### config.mk
export PLATFORM = asap7
export DESIGN_NAME = index_write_arbiter
export DESIGN_NICKNAME = d
export VERILOG_FILES = /design/src/rtl/index_write_arbiter.sv
export SDC_FILE = /design/constraint.sdc
export NUM_CORES = 1
export LEC_CHECK = 0
export BUFFER_PORTS_ARGS = -buffer_cell BUFx2_ASAP7_75t_R
export CAP_MARGIN = 40
export CORE_AREA = 2 2 13.1 13.3
export CORNER = BC
export DETAILED_ROUTE_END_ITERATION = 6
export DIE_AREA = 0 0 15.1 15.3
export GPL_TIMING_DRIVEN = 0
export PLACE_DENSITY = 0.73
export SYNTH_ARGS = -nofsm -noshare
export SYNTH_HDL_FRONTEND = slang
export SYNTH_SLANG_ARGS = --single-unit
### constraint.sdc
# times in ps, capacitances in fF
create_clock -name iVGA_CLK -period 270 [get_ports iVGA_CLK]
set_input_delay 40.5 -clock iVGA_CLK [delete_from_list [all_inputs] [get_ports iVGA_CLK]]
set_output_delay 40.5 -clock iVGA_CLK [all_outputs]
set_load 2 [all_outputs]
### src/rtl/index_write_arbiter.sv
// Round-robin arbiter for the palette-index frame-memory write port, with a full-screen clear.
// Optional macro VBLANK_GATE_EN: writer grants are only issued while vblank is high.
module index_write_arbiter #(
   parameter int unsigned ADDR_W   = 19,
   parameter int unsigned DATA_W   = 3,
   parameter int unsigned PIXELS   = 307200,
   parameter int unsigned BG_INDEX = 0
) (
   input  logic              iVGA_CLK,
   input  logic              iRST_n,
   input  logic              vblank,
   input  logic              a_valid,
   input  logic [ADDR_W-1:0] a_addr,
   input  logic [DATA_W-1:0] a_data,
   output logic              a_ready,
   input  logic              b_valid,
   input  logic [ADDR_W-1:0] b_addr,
   input  logic [DATA_W-1:0] b_data,
   output logic              b_ready,
   input  logic              clr_start,
   output logic              clr_busy,
   output logic              clr_done,
   output logic [ADDR_W-1:0] mem_waddr,
   output logic [DATA_W-1:0] mem_wdata,
   output logic              mem_wenable,
   output logic [7:0]        drop_cnt
);

   typedef enum logic [0:0] {StIdle, StClear} state_e;

   localparam logic [ADDR_W:0]   PixLimit = (ADDR_W + 1)'(PIXELS);
   localparam logic [ADDR_W-1:0] LastAddr = ADDR_W'(PIXELS - 1);
   localparam logic [DATA_W-1:0] BgData   = DATA_W'(BG_INDEX);
   localparam logic              GrantA   = 1'b0;
   localparam logic              GrantB   = 1'b1;

   state_e            state_q, state_d;
   logic [ADDR_W-1:0] cnt_q, cnt_d;
   logic              last_grant_q, last_grant_d;
   logic [ADDR_W-1:0] waddr_q, waddr_d;
   logic [DATA_W-1:0] wdata_q, wdata_d;
   logic              wen_q, wen_d;
   logic              done_q, done_d;
   logic [7:0]        drop_q, drop_d;
   logic              gate_open;
   logic [ADDR_W-1:0] sel_addr;
   logic [DATA_W-1:0] sel_data;

`ifdef VBLANK_GATE_EN
   assign gate_open = vblank;
`else
   logic unused_vblank;
   assign unused_vblank = vblank;
   assign gate_open     = 1'b1;
`endif

   assign sel_addr = b_ready ? b_addr : a_addr;
   assign sel_data = b_ready ? b_data : a_data;

   always_comb begin
      state_d      = state_q;
      cnt_d        = cnt_q;
      last_grant_d = last_grant_q;
      waddr_d      = waddr_q;
      wdata_d      = wdata_q;
      wen_d        = 1'b0;
      done_d       = 1'b0;
      drop_d       = drop_q;
      a_ready      = 1'b0;
      b_ready      = 1'b0;

      unique case (state_q)
         StIdle: begin
            if (clr_start) begin
               state_d = StClear;
               cnt_d   = '0;
            end else if (gate_open && !done_q) begin
               // The cycle carrying the final clear write still counts as busy.
               if (a_valid && (!b_valid || (last_grant_q == GrantB))) begin
                  a_ready = 1'b1;
               end else if (b_valid) begin
                  b_ready = 1'b1;
               end
            end

            if (a_ready || b_ready) begin
               last_grant_d = b_ready ? GrantB : GrantA;
               if ({1'b0, sel_addr} < PixLimit) begin
                  waddr_d = sel_addr;
                  wdata_d = sel_data;
                  wen_d   = 1'b1;
               end else if (drop_q != 8'hFF) begin
                  drop_d = drop_q + 8'd1;
               end
            end
         end

         StClear: begin
            waddr_d = cnt_q;
            wdata_d = BgData;
            wen_d   = 1'b1;
            cnt_d   = cnt_q + 1'b1;
            if (cnt_q == LastAddr) begin
               state_d = StIdle;
               done_d  = 1'b1;
            end
         end
      endcase
   end

   always_ff @(posedge iVGA_CLK or negedge iRST_n) begin
      if (!iRST_n) begin
         state_q      <= StIdle;
         cnt_q        <= '0;
         last_grant_q <= GrantB;
         waddr_q      <= '0;
         wdata_q      <= '0;
         wen_q        <= 1'b0;
         done_q       <= 1'b0;
         drop_q       <= '0;
      end else begin
         state_q      <= state_d;
         cnt_q        <= cnt_d;
         last_grant_q <= last_grant_d;
         waddr_q      <= waddr_d;
         wdata_q      <= wdata_d;
         wen_q        <= wen_d;
         done_q       <= done_d;
         drop_q       <= drop_d;
      end
   end

   assign mem_waddr   = waddr_q;
   assign mem_wdata   = wdata_q;
   assign mem_wenable = wen_q;
   assign clr_done    = done_q;
   assign clr_busy    = (state_q == StClear) || done_q;
   assign drop_cnt    = drop_q;

endmodule
### asap7_excerpts/config.mk
# Excerpt of asap7/config.mk
# A value set with ?= is a default, which the design's own settings replace.
export DONT_USE_CELLS          = *x1p*_ASAP7* *xp*_ASAP7*
export DONT_USE_CELLS          += SDF* ICG*
export IO_PLACER_H             ?= M4
export IO_PLACER_V             ?= M5
export MIN_ROUTING_LAYER       ?= M2
export MIN_CLK_ROUTING_LAYER   ?= M4
export MAX_ROUTING_LAYER       ?= M7
### asap7_excerpts/tech.lef
# Excerpt of asap7/lef/asap7_tech_1x_201209.lef
LAYER M2
  TYPE ROUTING ;
  DIRECTION HORIZONTAL ;
  WIDTH 0.018 ;
  PITCH 0.045 0.036 ;
END M2
LAYER M3
  TYPE ROUTING ;
  DIRECTION VERTICAL ;
  PITCH 0.036 ;
  WIDTH 0.018 ;
END M3
LAYER M4
  TYPE ROUTING ;
  DIRECTION HORIZONTAL ;
  PITCH 0.048 ;
  WIDTH 0.024 ;
END M4
LAYER M5
  TYPE ROUTING ;
  DIRECTION VERTICAL ;
  PITCH 0.048 ;
  WIDTH 0.024 ;
END M5
LAYER M6
  TYPE ROUTING ;
  DIRECTION HORIZONTAL ;
  PITCH 0.064 ;
  WIDTH 0.032 ;
END M6
LAYER M7
  TYPE ROUTING ;
  DIRECTION VERTICAL ;
  PITCH 0.064 ;
  WIDTH 0.032 ;
  TYPE ROUTING ;
  DIRECTION VERTICAL ;
END M7
# Excerpt of asap7/lef/asap7sc7p5t_28_R_1x_220121a.lef
SITE asap7sc7p5t
  CLASS CORE ;
  SIZE 0.054 BY 0.270 ;
END asap7sc7p5t
### asap7_excerpts/setRC.tcl
# Excerpt of asap7/setRC.tcl
# kohm/um and fF/um, for estimates until the routed wires are extracted.
set_layer_rc -layer M2 -resistance 4.62311E-02 -capacitance 1.84542E-01
set_layer_rc -layer M3 -resistance 3.63251E-02 -capacitance 1.53955E-01
set_layer_rc -layer M4 -resistance 2.03083E-02 -capacitance 1.89434E-01
set_layer_rc -layer M5 -resistance 1.93005E-02 -capacitance 1.71593E-01
set_layer_rc -layer M6 -resistance 1.18619E-02 -capacitance 1.76146E-01
set_layer_rc -layer M7 -resistance 1.25311E-02 -capacitance 1.47030E-01
set_wire_rc -signal -resistance 3.23151E-02 -capacitance 1.73323E-01
set_wire_rc -clock -resistance 5.13971E-02 -capacitance 1.44549E-01
### asap7_excerpts/cells.lib
/* An excerpt, not the whole library; the values are those that the flow read. It holds, for a
   selection of cell families, the type with the most total area after synthesis of the first run.
   It also covers part of the worst setup path after layout of the first run. Delay tables are given
   for some arcs of that path. Of an arc's conditions, only those that set its delay on the path are
   kept. All files have the units and conditions of the first. Everything else is left out. */
/* asap7/lib/NLDM/asap7sc7p5t_AO_RVT_FF_nldm_211120.lib.gz */
library (asap7sc7p5t_AO_RVT_FF_nldm_211120) {
  delay_model : table_lookup;
  capacitive_load_unit (1,ff);
  leakage_power_unit : "1pW";
  time_unit : "1ps";
  voltage_unit : "1V";
  nom_temperature : 0;
  nom_voltage : 0.77;
  operating_conditions (PVT_0P77V_0C) {
    process : 1;
    temperature : 0;
    voltage : 0.77;
  }
  cell (AO21x1_ASAP7_75t_R) {
    area : 0.08748;
    leakage_power () {
      value : 82.0151;
    }
    pin (Y) {
      direction : output;
      function : "(A1 * A2) + (B)";
      max_capacitance : 46.08;
    }
    pin (A1) {
      direction : input;
      capacitance : 0.620008;
      rise_capacitance : 0.620008;
      fall_capacitance : 0.611597;
    }
    pin (A2) {
      direction : input;
      capacitance : 0.634173;
      rise_capacitance : 0.634173;
      fall_capacitance : 0.634001;
    }
    pin (B) {
      direction : input;
      capacitance : 0.634463;
      rise_capacitance : 0.626818;
      fall_capacitance : 0.634463;
    }
  }
}
/* asap7/lib/NLDM/asap7sc7p5t_INVBUF_RVT_FF_nldm_220122.lib.gz */
library (asap7sc7p5t_INVBUF_RVT_FF_nldm_211120) {
  cell (INVx1_ASAP7_75t_R) {
    area : 0.04374;
    leakage_power () {
      value : 32.6162;
    }
    pin (Y) {
      direction : output;
      function : "!A";
      max_capacitance : 46.08;
    }
    pin (A) {
      direction : input;
      capacitance : 0.683716;
      rise_capacitance : 0.683678;
      fall_capacitance : 0.683716;
    }
  }
}
/* asap7/lib/NLDM/asap7sc7p5t_OA_RVT_FF_nldm_211120.lib.gz */
library (asap7sc7p5t_OA_RVT_FF_nldm_211120) {
  lu_table_template (delay_template_7x7_x1) {
    variable_1 : input_net_transition;
    variable_2 : total_output_net_capacitance;
  }
  cell (OA211x2_ASAP7_75t_R) {
    area : 0.11664;
    leakage_power () {
      value : 109.87;
    }
    pin (Y) {
      direction : output;
      function : "(A1 * B * C) + (A2 * B * C)";
      max_capacitance : 92.16;
    }
    pin (A1) {
      direction : input;
      capacitance : 0.541166;
      rise_capacitance : 0.536639;
      fall_capacitance : 0.541166;
    }
    pin (A2) {
      direction : input;
      capacitance : 0.570419;
      rise_capacitance : 0.570067;
      fall_capacitance : 0.570419;
    }
    pin (B) {
      direction : input;
      capacitance : 0.437017;
      rise_capacitance : 0.437017;
      fall_capacitance : 0.430291;
    }
    pin (C) {
      direction : input;
      capacitance : 0.447261;
      rise_capacitance : 0.447261;
      fall_capacitance : 0.439142;
    }
  }
  cell (OAI21x1_ASAP7_75t_R) {
    area : 0.11664;
    pin (Y) {
      direction : output;
      function : "(!A1 * !A2) + (!B)";
      max_capacitance : 46.08;
      timing () {
        related_pin : "B";
        timing_sense : negative_unate;
        timing_type : combinational;
        when : "(!A1 * A2)";
        cell_rise (delay_template_7x7_x1) {
          index_1 ("5, 10, 20, 40, 80, 160, 320");
          index_2 ("0.72, 1.44, 2.88, 5.76, 11.52, 23.04, 46.08");
          values ( \
            "4.5153, 5.54415, 7.57303, 11.4357, 19.1459, 34.3898, 64.7947", \
            "5.77036, 7.0775, 9.24196, 13.1404, 20.8487, 36.113, 66.6582", \
            "7.50921, 9.28714, 12.1151, 16.6274, 24.3531, 39.5391, 69.91", \
            "9.86958, 12.2873, 16.1448, 22.1334, 31.2917, 46.626, 77.0045", \
            "13.2078, 16.3835, 21.5228, 29.6533, 41.9807, 60.5372, 91.1939", \
            "17.9193, 22.0923, 29.0096, 39.9201, 56.6237, 81.5074, 118.539", \
            "24.5461, 30.0234, 39.1347, 53.7712, 76.0547, 110.118, 159.793" \
          );
        }
      }
    }
    pin (A1) {
      direction : input;
      capacitance : 1.23921;
      rise_capacitance : 1.23921;
      fall_capacitance : 1.22492;
    }
    pin (A2) {
      direction : input;
      capacitance : 1.07892;
      rise_capacitance : 1.07761;
      fall_capacitance : 1.07892;
    }
    pin (B) {
      direction : input;
      capacitance : 1.37889;
      rise_capacitance : 1.37827;
      fall_capacitance : 1.37889;
    }
  }
}
/* asap7/lib/NLDM/asap7sc7p5t_SIMPLE_RVT_FF_nldm_211120.lib.gz */
library (asap7sc7p5t_SIMPLE_RVT_FF_nldm_250407) {
  lu_table_template (delay_template_7x7) {
    variable_1 : input_net_transition;
    variable_2 : total_output_net_capacitance;
  }
  cell (OR5x1_ASAP7_75t_R) {
    area : 0.11664;
    pin (Y) {
      direction : output;
      function : "(A) + (B) + (C) + (D) + (E)";
      max_capacitance : 46.08;
      timing () {
        related_pin : "D";
        timing_sense : positive_unate;
        timing_type : combinational;
        cell_fall (delay_template_7x7) {
          index_1 ("5, 10, 20, 40, 80, 160, 320");
          index_2 ("0.72, 1.44, 2.88, 5.76, 11.52, 23.04, 46.08");
          values ( \
            "31.0154, 34.1902, 39.3472, 47.8413, 62.5728, 89.858, 143.277", \
            "31.9488, 35.1254, 40.2692, 48.7728, 63.4906, 90.7866, 144.206", \
            "33.6021, 36.7786, 41.9195, 50.4247, 65.15, 92.4509, 145.871", \
            "36.3921, 39.5975, 44.7668, 53.2798, 68.0244, 95.3381, 148.739", \
            "40.2084, 43.5131, 48.8743, 57.6098, 72.5667, 99.9795, 153.383", \
            "46.3699, 49.8347, 55.3851, 64.3203, 79.5006, 107.21, 160.851", \
            "57.3596, 61.1592, 67.1435, 76.5934, 92.1576, 120.086, 173.673" \
          );
        }
      }
    }
    pin (A) {
      direction : input;
      capacitance : 0.56734;
      rise_capacitance : 0.56734;
      fall_capacitance : 0.565436;
    }
    pin (B) {
      direction : input;
      capacitance : 0.522478;
      rise_capacitance : 0.511084;
      fall_capacitance : 0.522478;
    }
    pin (C) {
      direction : input;
      capacitance : 0.520474;
      rise_capacitance : 0.508527;
      fall_capacitance : 0.520474;
    }
    pin (D) {
      direction : input;
      capacitance : 0.52088;
      rise_capacitance : 0.508005;
      fall_capacitance : 0.52088;
    }
    pin (E) {
      direction : input;
      capacitance : 0.561649;
      rise_capacitance : 0.547954;
      fall_capacitance : 0.561649;
    }
  }
}
/* asap7/lib/NLDM/asap7sc7p5t_SEQ_RVT_FF_nldm_220123.lib */
library (asap7sc7p5t_SEQ_RVT_FF_nldm_220123) {
  lu_table_template (delay_template_7x7) {
    variable_1 : input_net_transition;
    variable_2 : total_output_net_capacitance;
  }
  cell (DFFASRHQNx1_ASAP7_75t_R) {
    area : 0.37908;
    leakage_power () {
      value : 190.671;
    }
    pin (QN) {
      direction : output;
      function : "IQN";
      max_capacitance : 46.08;
      timing () {
        related_pin : "CLK";
        timing_sense : non_unate;
        timing_type : rising_edge;
        cell_fall (delay_template_7x7) {
          index_1 ("5, 10, 20, 40, 80, 160, 320");
          index_2 ("0.72, 1.44, 2.88, 5.76, 11.52, 23.04, 46.08");
          values ( \
            "36.5224, 40.4407, 46.7566, 56.3899, 71.9257, 99.6584, 153.253", \
            "38.0546, 41.9779, 48.2945, 57.9249, 73.4601, 101.169, 154.744", \
            "40.8568, 44.7739, 51.0991, 60.73, 76.2625, 103.966, 157.508", \
            "45.0069, 48.9207, 55.2367, 64.8754, 80.4174, 108.155, 161.747", \
            "50.5199, 54.4289, 60.7485, 70.3828, 85.9414, 113.695, 167.257", \
            "57.7569, 61.6462, 67.9493, 77.5765, 93.1119, 120.851, 174.49", \
            "66.8251, 70.6945, 76.9778, 86.5942, 102.135, 129.85, 183.41" \
          );
        }
      }
    }
    pin (CLK) {
      direction : input;
      capacitance : 0.503152;
      rise_capacitance : 0.503152;
      fall_capacitance : 0.502958;
    }
    pin (D) {
      direction : input;
      capacitance : 0.623429;
      rise_capacitance : 0.623429;
      fall_capacitance : 0.620511;
    }
    pin (RESETN) {
      direction : input;
      capacitance : 0.802909;
      rise_capacitance : 0.802909;
      fall_capacitance : 0.800303;
    }
    pin (SETN) {
      direction : input;
      capacitance : 1.16446;
      rise_capacitance : 1.16211;
      fall_capacitance : 1.16446;
    }
    ff (IQN,IQNN) {
      clear : "!SETN";
      clocked_on : "CLK";
      next_state : "!D";
      preset : "!RESETN";
    }
  }
}
# [The excerpt's cells in the synthesized netlist of the first run]
[synth_cell_usage] cell_type="DFFASRHQNx1" n=53 total_area_um2=20.091
[synth_cell_usage] cell_type="AO21x1" n=36 total_area_um2=3.149
[synth_cell_usage] cell_type="OA211x2" n=26 total_area_um2=3.033
[synth_cell_usage] cell_type="INVx1" n=54 total_area_um2=2.362
[synth_cell_usage] cell_type="OAI21x1" n=13 total_area_um2=1.516
[synth_cell_usage] cell_type="OR5x1" n=3 total_area_um2=0.350
[synth_cell_usage] cell_type="other types (22)" n=171 total_area_um2=17.423
[synth_cell_usage] cell_type="total" n=356 total_area_um2=47.924

# [Worst setup path after layout of the first run, arc by arc]
# Loads are pin plus wire capacitance. Wire resistance can move a delay away from a plain table lookup.
[layout_path_start] path_kind="register -> register" launch_clk_at_ps=43.8
[layout_path_arcs] cell_type="DFFASRHQNx1" arc="CLK to QN" edges="rise to fall" wire_delay_in_ps=0.0 in_slew_ps=21.6 fanout=4 load_cap_fF=3.62 cell_delay_ps=53.8 out_arrival_ps=97.5
[layout_path_arcs] cell_type="OR5x1" arc="D to Y" edges="fall to fall" wire_delay_in_ps=0.3 in_slew_ps=31.5 fanout=4 load_cap_fF=4.41 cell_delay_ps=47.6 out_arrival_ps=145.5
[layout_path_arcs] cell_type="OR5x1" arc="D to Y" edges="fall to fall" wire_delay_in_ps=0.9 in_slew_ps=32.2 fanout=4 load_cap_fF=3.85 cell_delay_ps=46.1 out_arrival_ps=192.5
[layout_path_arcs] cell_type="OR5x1" arc="E to Y" edges="fall to fall" wire_delay_in_ps=0.7 in_slew_ps=29.2 fanout=5 load_cap_fF=4.20 cell_delay_ps=46.8 out_arrival_ps=240.1
[layout_path_arcs] cell_type="OR3x1" arc="C to Y" edges="fall to fall" wire_delay_in_ps=0.6 in_slew_ps=30.9 fanout=2 load_cap_fF=1.93 cell_delay_ps=27.7 out_arrival_ps=268.4
[layout_path_arcs] cell_type="OR3x1" arc="C to Y" edges="fall to fall" wire_delay_in_ps=0.1 in_slew_ps=15.5 fanout=1 load_cap_fF=1.40 cell_delay_ps=24.0 out_arrival_ps=292.5
[layout_path_arcs] cell_type="OAI21x1" arc="B to Y" edges="fall to rise" wire_delay_in_ps=0.1 in_slew_ps=12.7 fanout=1 load_cap_fF=0.76 cell_delay_ps=6.3 out_arrival_ps=298.8
[layout_path_end] arrival_ps=298.9 required_ps=302.8 path_slack_ps=3.9

==> impl_metrics.csv, run 1 <==
group,metric,value,unit
outcome,status,"finished clean",
synthesis,yosys.area.top_type,"DFFASRHQNx1",
synthesis,ys_seq_area_share,41.9,%
synthesis,ys_seq_elements,53,
synthesis,synth_comb_area_leader,"compound AO/OA/AOI/OAI gates",
floorplan,die_y,15.3,um
sta,post-route-min-period,266,ps
cts,clock-root-buffer,"BUFx4",
synthesis,ys_types,28,
setup_path,worstSetupEndpointType,"register",
pwr,combinationalPowerShare,15.8,%
sta,finalSetupTns,0,ps
worst_hold_path,hp-class,"input port to register",
cts,clock_latency,45,ps
routing,ant_nets,0,
routing,dr.pass1.iters,4,
layout,fin_area,60.4,um^2
place,gp_congestion,0.571,
floorplan,rows,41,
sta,hold_viol,0,
global_route,grt_usage,6.00,%
global_route,use_m4,1.53,%
global_route,grt.busiest_layer,"M2",
pwr,power.switching,0.133,mW
setup_path,cp_data_required_time,303,ps
pwr,seq_power_share,47.4,%
worst_hold_path,worstHoldStart,"a_data[1]",
global_route,grt_max_degree,54,
place,portBuffers,83,
synthesis,synth_top_area_share,41.9,%
layout,utilization,49.5,%
setup_path,worst_path_max_delay_cell,"DFFASRHQNx1",
place,dp_hpwl,950,um
cts,cts_tree,"built",
setup_path,r2r-end,"cnt_q[18]$_DFFE_PN0P_",
pwr,ir_worst_vdd,4.22,mV
sta,slew_headroom,82.9,%
cts,clockBufferDepth,2,
setup_path,slowest_delay,54,ps
setup_path,critPathMaxFanout,5,
synthesis,synth-compound-area-share,27.4,%
floorplan,coreArea,122,um^2
layout,final_common_cell,"BUFx2",
setup_path,arrival,299,ps
synthesis,syn_area,47.9,um^2
synthesis,synthSimpleGateAreaFrac,18.9,%
floorplan,initial_core_util,39.3,%
layout,regArea,20.1,um^2
cts,htree_num_levels,2,
setup_path,r2r_start,"cnt_q[0]$_DFFE_PN0P_",
sta,worst_pin_slew,54.7,ps
global_route,grt_pass1_wl,1.80,mm
synthesis,syn_inst,356,
sta,max_freq,3760,MHz
sta,fin_crit_sh,98.6,%
setup_path,path_class,"register to register",
routing,routed-via-count,3952,
pwr,power.leakage,34.7,nW
sta,final_max_slew_viol_count,0,
layout,layout_common_cells,"BUFx2, INVx1, DFFASRHQNx1, TIEHIx1, AO21x1",
routing,viasPerCell,6.73,
global_route,m2_usage,12.8,%
pwr,clkPwrFrac,36.8,%
pwr,p_int,0.293,mW
global_route,use_m3,11.9,%
layout,diodes,0,
pwr,powerDensity,7070,nW/um^2
setup_path,cp_common_cell,"OR5x1",
layout,multiInputGateArea,23.8,um^2
layout,drive_gt1_share,37.2,%
setup_path,cp_cell_sequence,"OR5x1, OR5x1, OR5x1, OR3x1, OR3x1, OAI21x1",
synthesis,synth_adder_area_share,0,%
floorplan,pin_count,85,
setup_path,start_kind,"register",
synthesis,yosysWarnings,1,
flow_run,maxCapViolCount,0,
cts,cts_sinks,53,
cts,clk_pin_slew_worst_paths,22,ps
routing,first_iter_violations,78,
place,place_area,58.6,um^2
synthesis,avgSynthCellArea,0.135,um^2
setup_path,reg2regPathDepth,6,
worst_hold_path,min_to,"mem_wdata[1]$_DFFE_PN0P_",
setup_path,rrSetupSlack,4,ps
layout,nets,555,
synthesis,synth_xor_area_share,3.01,%
pwr,p_sw_share,31.2,%
global_route,grt.overflow.total,0,
sta,rsz0062_at_grt,"false",
worst_hold_path,hold_depth,3,
sta,setup_violations,0,
synthesis,synth_area_leaders,"DFFASRHQNx1, AO21x1, OA211x2",
global_route,grt_pass1_vias,3607,
layout,area_delta_synth_final,26.0,%
sta,finClkSkew,3.68,ps
layout,nFillCells,681,
place,place_ws,2.72,ps
cts,cts_buffers,5,
routing,wire_per_inst,2.02,um
routing,routed_wl,1.19,mm
floorplan,dieArea,231,um^2
routing,drc,0,
sta,layout_setup_ws,3.91,ps
floorplan,die_w,15.1,um
[metrics by stage]
stage               total power, mW  hold slack, ps  cells
global route                  0.440            6.91    587
finish                        0.427            8.98    587
global placement              0.273            38.6    573
CTS                           0.427            8.24    581
floorplan                     0.245            14.7    408
detailed placement            0.274            39.1    573
[what timing repair did]
item                                    in CTS  in global routing
setup buffers                                1                  4
endpoints found under the setup margin       2                  2
hold buffers                                 0                  1
endpoints found under the hold margin        0                  7
resized for setup                            1                  2
cloned                                       0                  0
[how the worst max path moves through the flow]
stage                                     from                    end  slack, ps
after floorplan           cnt_q[0]$_DFFE_PN0P_  cnt_q[18]$_DFFE_PN0P_         15
after global placement    cnt_q[0]$_DFFE_PN0P_  cnt_q[18]$_DFFE_PN0P_          5
after detailed placement  cnt_q[1]$_DFFE_PN0P_  cnt_q[18]$_DFFE_PN0P_          3
after CTS                 cnt_q[0]$_DFFE_PN0P_  cnt_q[18]$_DFFE_PN0P_          1
after global routing      cnt_q[0]$_DFFE_PN0P_  cnt_q[18]$_DFFE_PN0P_        0.8
final                     cnt_q[0]$_DFFE_PN0P_  cnt_q[18]$_DFFE_PN0P_          4
[critical path, delay by kind of cell (launching register included)]
| kind | cells | cell delay [ps] |
|---|---|---|
| compound gates | 1 | 6 |
| flops | 1 | 54 |
| simple gates | 5 | 192 |
[cell type report]
type | count | share of cell area [%]
multi-input combinational | 224 | 39.3
sequential | 53 | 33.3
timing repair buffer | 90 | 11.4
tap | 82 | 3.96
inverter | 54 | 3.91
tie | 53 | 3.84
buffer | 24 | 2.99
clock buffer | 6 | 1.13
clock inverter | 1 | 0.145
[registers in the layout, indices dropped and copies added (netlist names)]
register	flops
clr_done	1
cnt_q	19
state_q	1
last_grant_q	1
mem_wdata	3
mem_waddr	19
drop_cnt	8
mem_wenable	1
[synthesized netlist by cell type]
cell type    count
DFFASRHQNx1     53
XNOR2x2          7
NAND2x1         24
OR2x2            6
AOI21x1         11
OR4x1            5
NOR2x1          11
INVx1           54
OA21x2          17
BUFx2           21
NAND2x2          1
NAND3x1          1
OA211x2         26
AO21x1          36
BUFx3            3
AND3x1          20
AND2x2           5
AND4x1           5
OAI22x1          6
AOI221x1         5
AND5x1           4
OA221x2          1
XOR2x2           2
OAI21x1         13
OR3x1           13
AO221x1          2
OR5x1            3
TIEHIx1          1
[layer usage]
metal  wire, um  up-vias
M7            0        -
M6            0        0
M5           96        0
M4          111       64
M3          561      267
M2          418     2149
M1            -     1472
[power groups by stage]
stage | logic (mW) | clock network [mW] | registers, mW
after global placement | 0.0636 | 0 | 0.209
after floorplan | 0.0363 | 0 | 0.209
after CTS | 0.0647 | 0.159 | 0.203
final | 0.0672 | 0.157 | 0.202
after detailed placement | 0.0644 | 0 | 0.209
after global routing | 0.0705 | 0.167 | 0.202
[logic make-up after synthesis]
logic type	count (synthesis)
flops	53
simple gates	98
compound gates	117
other cells	1
buf+inv	78
xor+xnor	9
Power figures use the tool's default switching activity.
==> run 2: changes to the inputs <==
- CORE_AREA: 2 2 13.1 13.3 -> 1 1 12.1 12.3
- DIE_AREA: 0 0 15.1 15.3 -> 0 0 13.1 13.3
==> run 2 against run 1 <==
Effect of this change:
- clock power increased by 3%
- power increased by 1.2%
- count of clock-buffer cells in the layout did not move
- clock skew barely moved
- routed wire length is 7.3% lower
- critical path depth unchanged
- utilization is 0.22 points lower
- hold slack got worse by 7.9 ps
- flip-flop and latch count did not move
==> impl_metrics.csv, run 2 (synthesis gave the netlist of run 1 again) <==
group,metric,value,unit
outcome,status,"finished clean",
routing,routed-wl-m4,118,um
routing,first_iter_violations,113,
global_route,grt_pass1_vias,3824,
sta,finClkSkew,3.67,ps
pwr,power.leakage,34.8,nW
sta,post-route-min-period,267,ps
global_route,grt_usage,7.73,%
sta,slew_headroom,70.6,%
setup_path,arrival,298,ps
routing,wl_m3,549,um
sta,layout_setup_ws,3.06,ps
sta,finalSetupTns,0,ps
layout,fin_cells,588,
floorplan,pin_count,85,
setup_path,path_class,"register to register",
routing,m2Wirelength,370,um
global_route,grt.overflow.total,0,
layout,utilization,49.3,%
sta,hold_viol,0,
cts,htree_num_levels,2,
routing,dr.pass1.iters,4,
layout,final_common_cell,"BUFx2",
floorplan,dieArea,174,um^2
sta,worst_pin_slew,94.2,ps
layout,drive_gt1_share,37.2,%
floorplan,rows,41,
flow_run,maxCapViolCount,0,
routing,routed_wl,1.10,mm
layout,nets,555,
floorplan,die_y,13.3,um
setup_path,worstSetupEndpointType,"register",
place,gp_congestion,0.549,
setup_path,start_kind,"register",
sta,max_freq,3750,MHz
routing,ant_nets,0,
pwr,powerDensity,7140,nW/um^2
pwr,ir_worst_vdd,4.24,mV
routing,routed-via-count,3909,
cts,cts_buffers,5,
layout,layout_common_cells,"BUFx2, INVx1, DFFASRHQNx1, TIEHIx1, AO21x1",
sta,final_max_slew_viol_count,0,
routing,viasPerCell,6.65,
layout,multiInputGateArea,23.7,um^2
global_route,grt_pass1_wl,1.75,mm
global_route,grt_max_degree,54,
cts,clk_pin_slew_worst_paths,24,ps
floorplan,initial_core_util,39.1,%
setup_path,cp_data_required_time,301,ps
sta,hold_ws,1.09,ps
sta,fin_crit_sh,98.9,%
cts,cts_tree,"built",
sta,setup_violations,0,
place,dp_hpwl,851,um
cts,clock-root-buffer,"BUFx4",
place,place_ws,2.94,ps
floorplan,die_w,13.1,um
routing,drc,0,
cts,clock_latency,45,ps
floorplan,coreArea,123,um^2
place,place_inst,573,
routing,wire_per_inst,1.87,um
worst_hold_path,hp-class,"input port to asynchronous set/reset pin",
cts,clockBufferDepth,2,
layout,diodes,0,
cts,cts_sinks,53,
layout,nFillCells,682,
setup_path,critPathMaxFanout,5,
layout,area_delta_synth_final,26.0,%
layout,regArea,20.1,um^2
place,portBuffers,83,
## run 2: cell types whose count changed in the layout (fill, tap and decap cells not counted)
cell | before | now
NOR2x2 | 1 | 0
BUFx2 | 104 | 103
BUFx3 | 9 | 10
NOR2x1 | 10 | 11
INVx3 | 0 | 1
## run 2: worst paths after layout
kind	start	to	slack [ps]	cells past startpoint
min	iRST_n	mem_waddr[10]$_DFFE_PN0P_	1	1
min reg2reg	mem_wdata[2]$_DFFE_PN0P_	mem_wdata[2]$_DFFE_PN0P_	40	1
max in group asynchronous	iRST_n	last_grant_q$_DFFE_PN1P_	195	2
max reg2reg	cnt_q[1]$_DFFE_PN0P_	cnt_q[18]$_DFFE_PN0P_	3	6
max	cnt_q[1]$_DFFE_PN0P_	cnt_q[18]$_DFFE_PN0P_	3	6
min in group iVGA_CLK	a_data[2]	mem_wdata[2]$_DFFE_PN0P_	8	3
## run 2: area by class of cell
type / instances / area share [%]
Buffer: 24 / 2.99
Timing Repair Buffer: 90 / 11.4
Clock inverter: 2 / 0.266
Tie cell: 53 / 3.84
Sequential cell: 53 / 33.3
Clock buffer: 6 / 1.13
Multi-Input combinational cell: 224 / 39.2
Tap cell: 82 / 3.96
Inverter: 54 / 3.91
## run 2: where the power goes
part / switching (mW) / internal (mW) / leakage (nW)
registers: 0.000362 / 0.202 / 6.05
clock network: 0.0963 / 0.0659 / 0.647
logic: 0.0398 / 0.0273 / 28.1
## run 2: repair_timing
item                       in CTS  in global routing
setup endpoints to repair       1                  2
gates resized for setup         1                  1
setup buffers                   0                  6
pin swaps                       0                  1
hold buffers                    0                  0
## run 2: worst max-delay path, stage by stage, from the launching register on
cell and delay [ps]:
DFFASRHQNx1 54, OR5x1 47, OR5x1 46, OR5x1 47, OR3x1 28, OR3x1 24
OAI21x1 7
## run 2: metal layers
metal	vias to the layer above	GRT usage (%)	share of wire (%)
M2	2120	17.2	34
M7	-	0	0
M5	0	3.24	5.6
M1	1473	-	-
M6	0	0	0
M3	257	15.6	50
M4	59	1.89	11
## run 2: through the flow
step	total power [mW]	instance area [um^2]
after detailed placement	0.274	58.6
final	0.432	60.4
after global routing	0.446	60.4
after global placement	0.273	58.6
after floorplan	0.245	50.2
after CTS	0.433	59.5
==> run 3: changes to the inputs <==
- CORE_AREA: 1 1 12.1 12.3 -> 1.5 1.5 13.2 12.2
- DIE_AREA: 0 0 13.1 13.3 -> 0 0 14.7 13.7
- SKIP_LAST_GASP: not set -> 1
==> run 3 against run 2 <==
Effect of this change:
- die area up 16%
- flip-flop and latch count unchanged
- first-iteration DRC count down 25%
- sequential power about the same
- utilization down 0.12 points
- routed wire length up 2.9%
- maximum frequency up 1.3%
- power down 2.4%
- combinational power up 2%
- non-clock buffer count up 2
- largest power group unchanged
- highest routed layer unchanged
==> impl_metrics.csv, run 3 (synthesis gave the netlist of run 1 again) <==
group,metric,value,unit
outcome,status,"finished clean",
pwr,power.leakage,34.8,nW
layout,fin_area,60.4,um^2
cts,clock_latency,44,ps
cts,clockBufferDepth,2,
routing,wire_per_inst,1.93,um
sta,hold_viol,0,
global_route,grt_pass1_vias,3581,
setup_path,worstSetupStartpoint,"cnt_q[1]$_DFFE_PN0P_",
pwr,p_total,0.421,mW
floorplan,die_w,14.7,um
place,place_area,58.5,um^2
sta,worst_pin_slew,56.3,ps
routing,drc,0,
global_route,grt_usage,6.68,%
routing,viasPerCell,6.78,
pwr,ir_worst_vdd,2.56,mV
layout,drive_gt1_share,37.6,%
cts,htree_num_levels,2,
routing,first_iter_violations,85,
flow_run,maxCapViolCount,0,
place,portBuffers,83,
routing,ant_nets,0,
setup_path,critPathMaxFanout,5,
worst_hold_path,hold_depth,3,
layout,nFillCells,622,
floorplan,initial_core_util,39.0,%
sta,fin_crit_sh,97.6,%
cts,clk_pin_slew_worst_paths,22,ps
setup_path,path_class,"register to register",
sta,post-route-min-period,264,ps
floorplan,rows,39,
sta,rsz0062_at_grt,"false",
worst_hold_path,worstHoldStart,"a_data[2]",
floorplan,die_y,13.7,um
place,gp_congestion,0.564,
worst_hold_path,hp-class,"input port to register",
sta,hold_ws,8.70,ps
place,dp_hpwl,894,um
global_route,grt.overflow.total,0,
layout,layout_common_cells,"BUFx2, INVx1, DFFASRHQNx1, TIEHIx1, AO21x1",
place,place_ws,1.79,ps
floorplan,pin_count,85,
sta,finalSetupTns,0,ps
cts,clock-root-buffer,"BUFx4",
layout,final_common_cell,"BUFx2",
sta,setup_violations,0,
cts,cts_buffers,5,
global_route,grt_max_degree,54,
routing,dr.pass1.iters,4,
cts,cts_sinks,53,
layout,nets,557,
sta,max_freq,3790,MHz
setup_path,r2r_start,"cnt_q[1]$_DFFE_PN0P_",
setup_path,worstSetupEndpointType,"register",
floorplan,dieArea,201,um^2
sta,slew_headroom,82.4,%
layout,area_delta_synth_final,26.0,%
sta,finClkSkew,3.47,ps
setup_path,cp_data_required_time,301,ps
setup_path,reg2regPathDepth,6,
setup_path,arrival,295,ps
routing,routed_wl,1.13,mm
routing,routed-via-count,3973,
floorplan,coreArea,123,um^2
sta,layout_setup_ws,6.38,ps
pwr,powerDensity,6970,nW/um^2
layout,diodes,0,
setup_path,start_kind,"register",
global_route,grt_pass1_wl,1.77,mm
sta,final_max_slew_viol_count,0,
cts,cts_tree,"built",
[run 3: cell count changes in the layout (fill, tap and decap cells not counted)]
cell / before / now
BUFx2: 103 / 107
BUFx8: 1 / 0
INVx3: 1 / 0
NOR2x1: 11 / 10
NOR2x2: 0 / 1
[run 3: worst max-delay path, stage by stage, from the launching register on]
cell and delay (ps):
DFFASRHQNx1 56, OR5x1 47, OR5x1 45, OR5x1 43, OR3x1 28, OR3x1 24
OAI21x1 6
[run 3: final timing paths]
path | end | slack, ps
setup / recovery | cnt_q[18]$_DFFE_PN0P_ | 6
hold / removal | mem_wdata[2]$_DFFE_PN0P_ | 9
setup reg to reg | cnt_q[18]$_DFFE_PN0P_ | 6
hold reg to reg | mem_wdata[2]$_DFFE_PN0P_ | 39
max in group asynchronous | last_grant_q$_DFFE_PN1P_ | 196
min in group asynchronous | cnt_q[6]$_DFFE_PN0P_ | 10
[run 3: metal layers]
metal | vias up | track usage, % | routed length, um
M3 | 292 | 13.4 | 557
M2 | 2138 | 15.1 | 402
M6 | 0 | 0 | 0
M1 | 1477 | - | -
M7 | - | 0 | 0
M5 | 0 | 2.64 | 65
M4 | 66 | 1.57 | 106
[run 3: metrics by stage]
step | std cells | utilization [%]
after global placement | 569 | 47.6
after detailed placement | 569 | 47.6
after floorplan | 408 | -
after CTS | 577 | 48.3
after global routing | 586 | 49.2
final | 586 | 49.2
[run 3: area by class of cell]
cell class	count	area [um^2]	share of cell area (%)
tap	78	2.27	3.77
clock buffer	7	0.656	1.09
multi-input combinational	224	23.8	39.3
buffer	24	1.79	2.97
clock inverter	1	0.0875	0.145
timing repair buffer	92	7.06	11.7
sequential	53	20.1	33.3
tie	53	2.32	3.84
inverter	54	2.36	3.91
[run 3: power by group]
group | switching (mW) | total (mW) | internal (mW)
registers | 0.000178 | 0.202 | 0.202
logic | 0.0407 | 0.0686 | 0.0279
clock network | 0.0937 | 0.150 | 0.0567
[run 3: repair_timing]
action / 4_1_cts / 5_1_grt
setup endpoints to repair: 1 / 2
gates resized for setup: 1 / 1
pin swaps: 0 / 2
setup buffers: 0 / 7
hold buffers: 0 / 1
endpoints found under the hold margin: 0 / 13
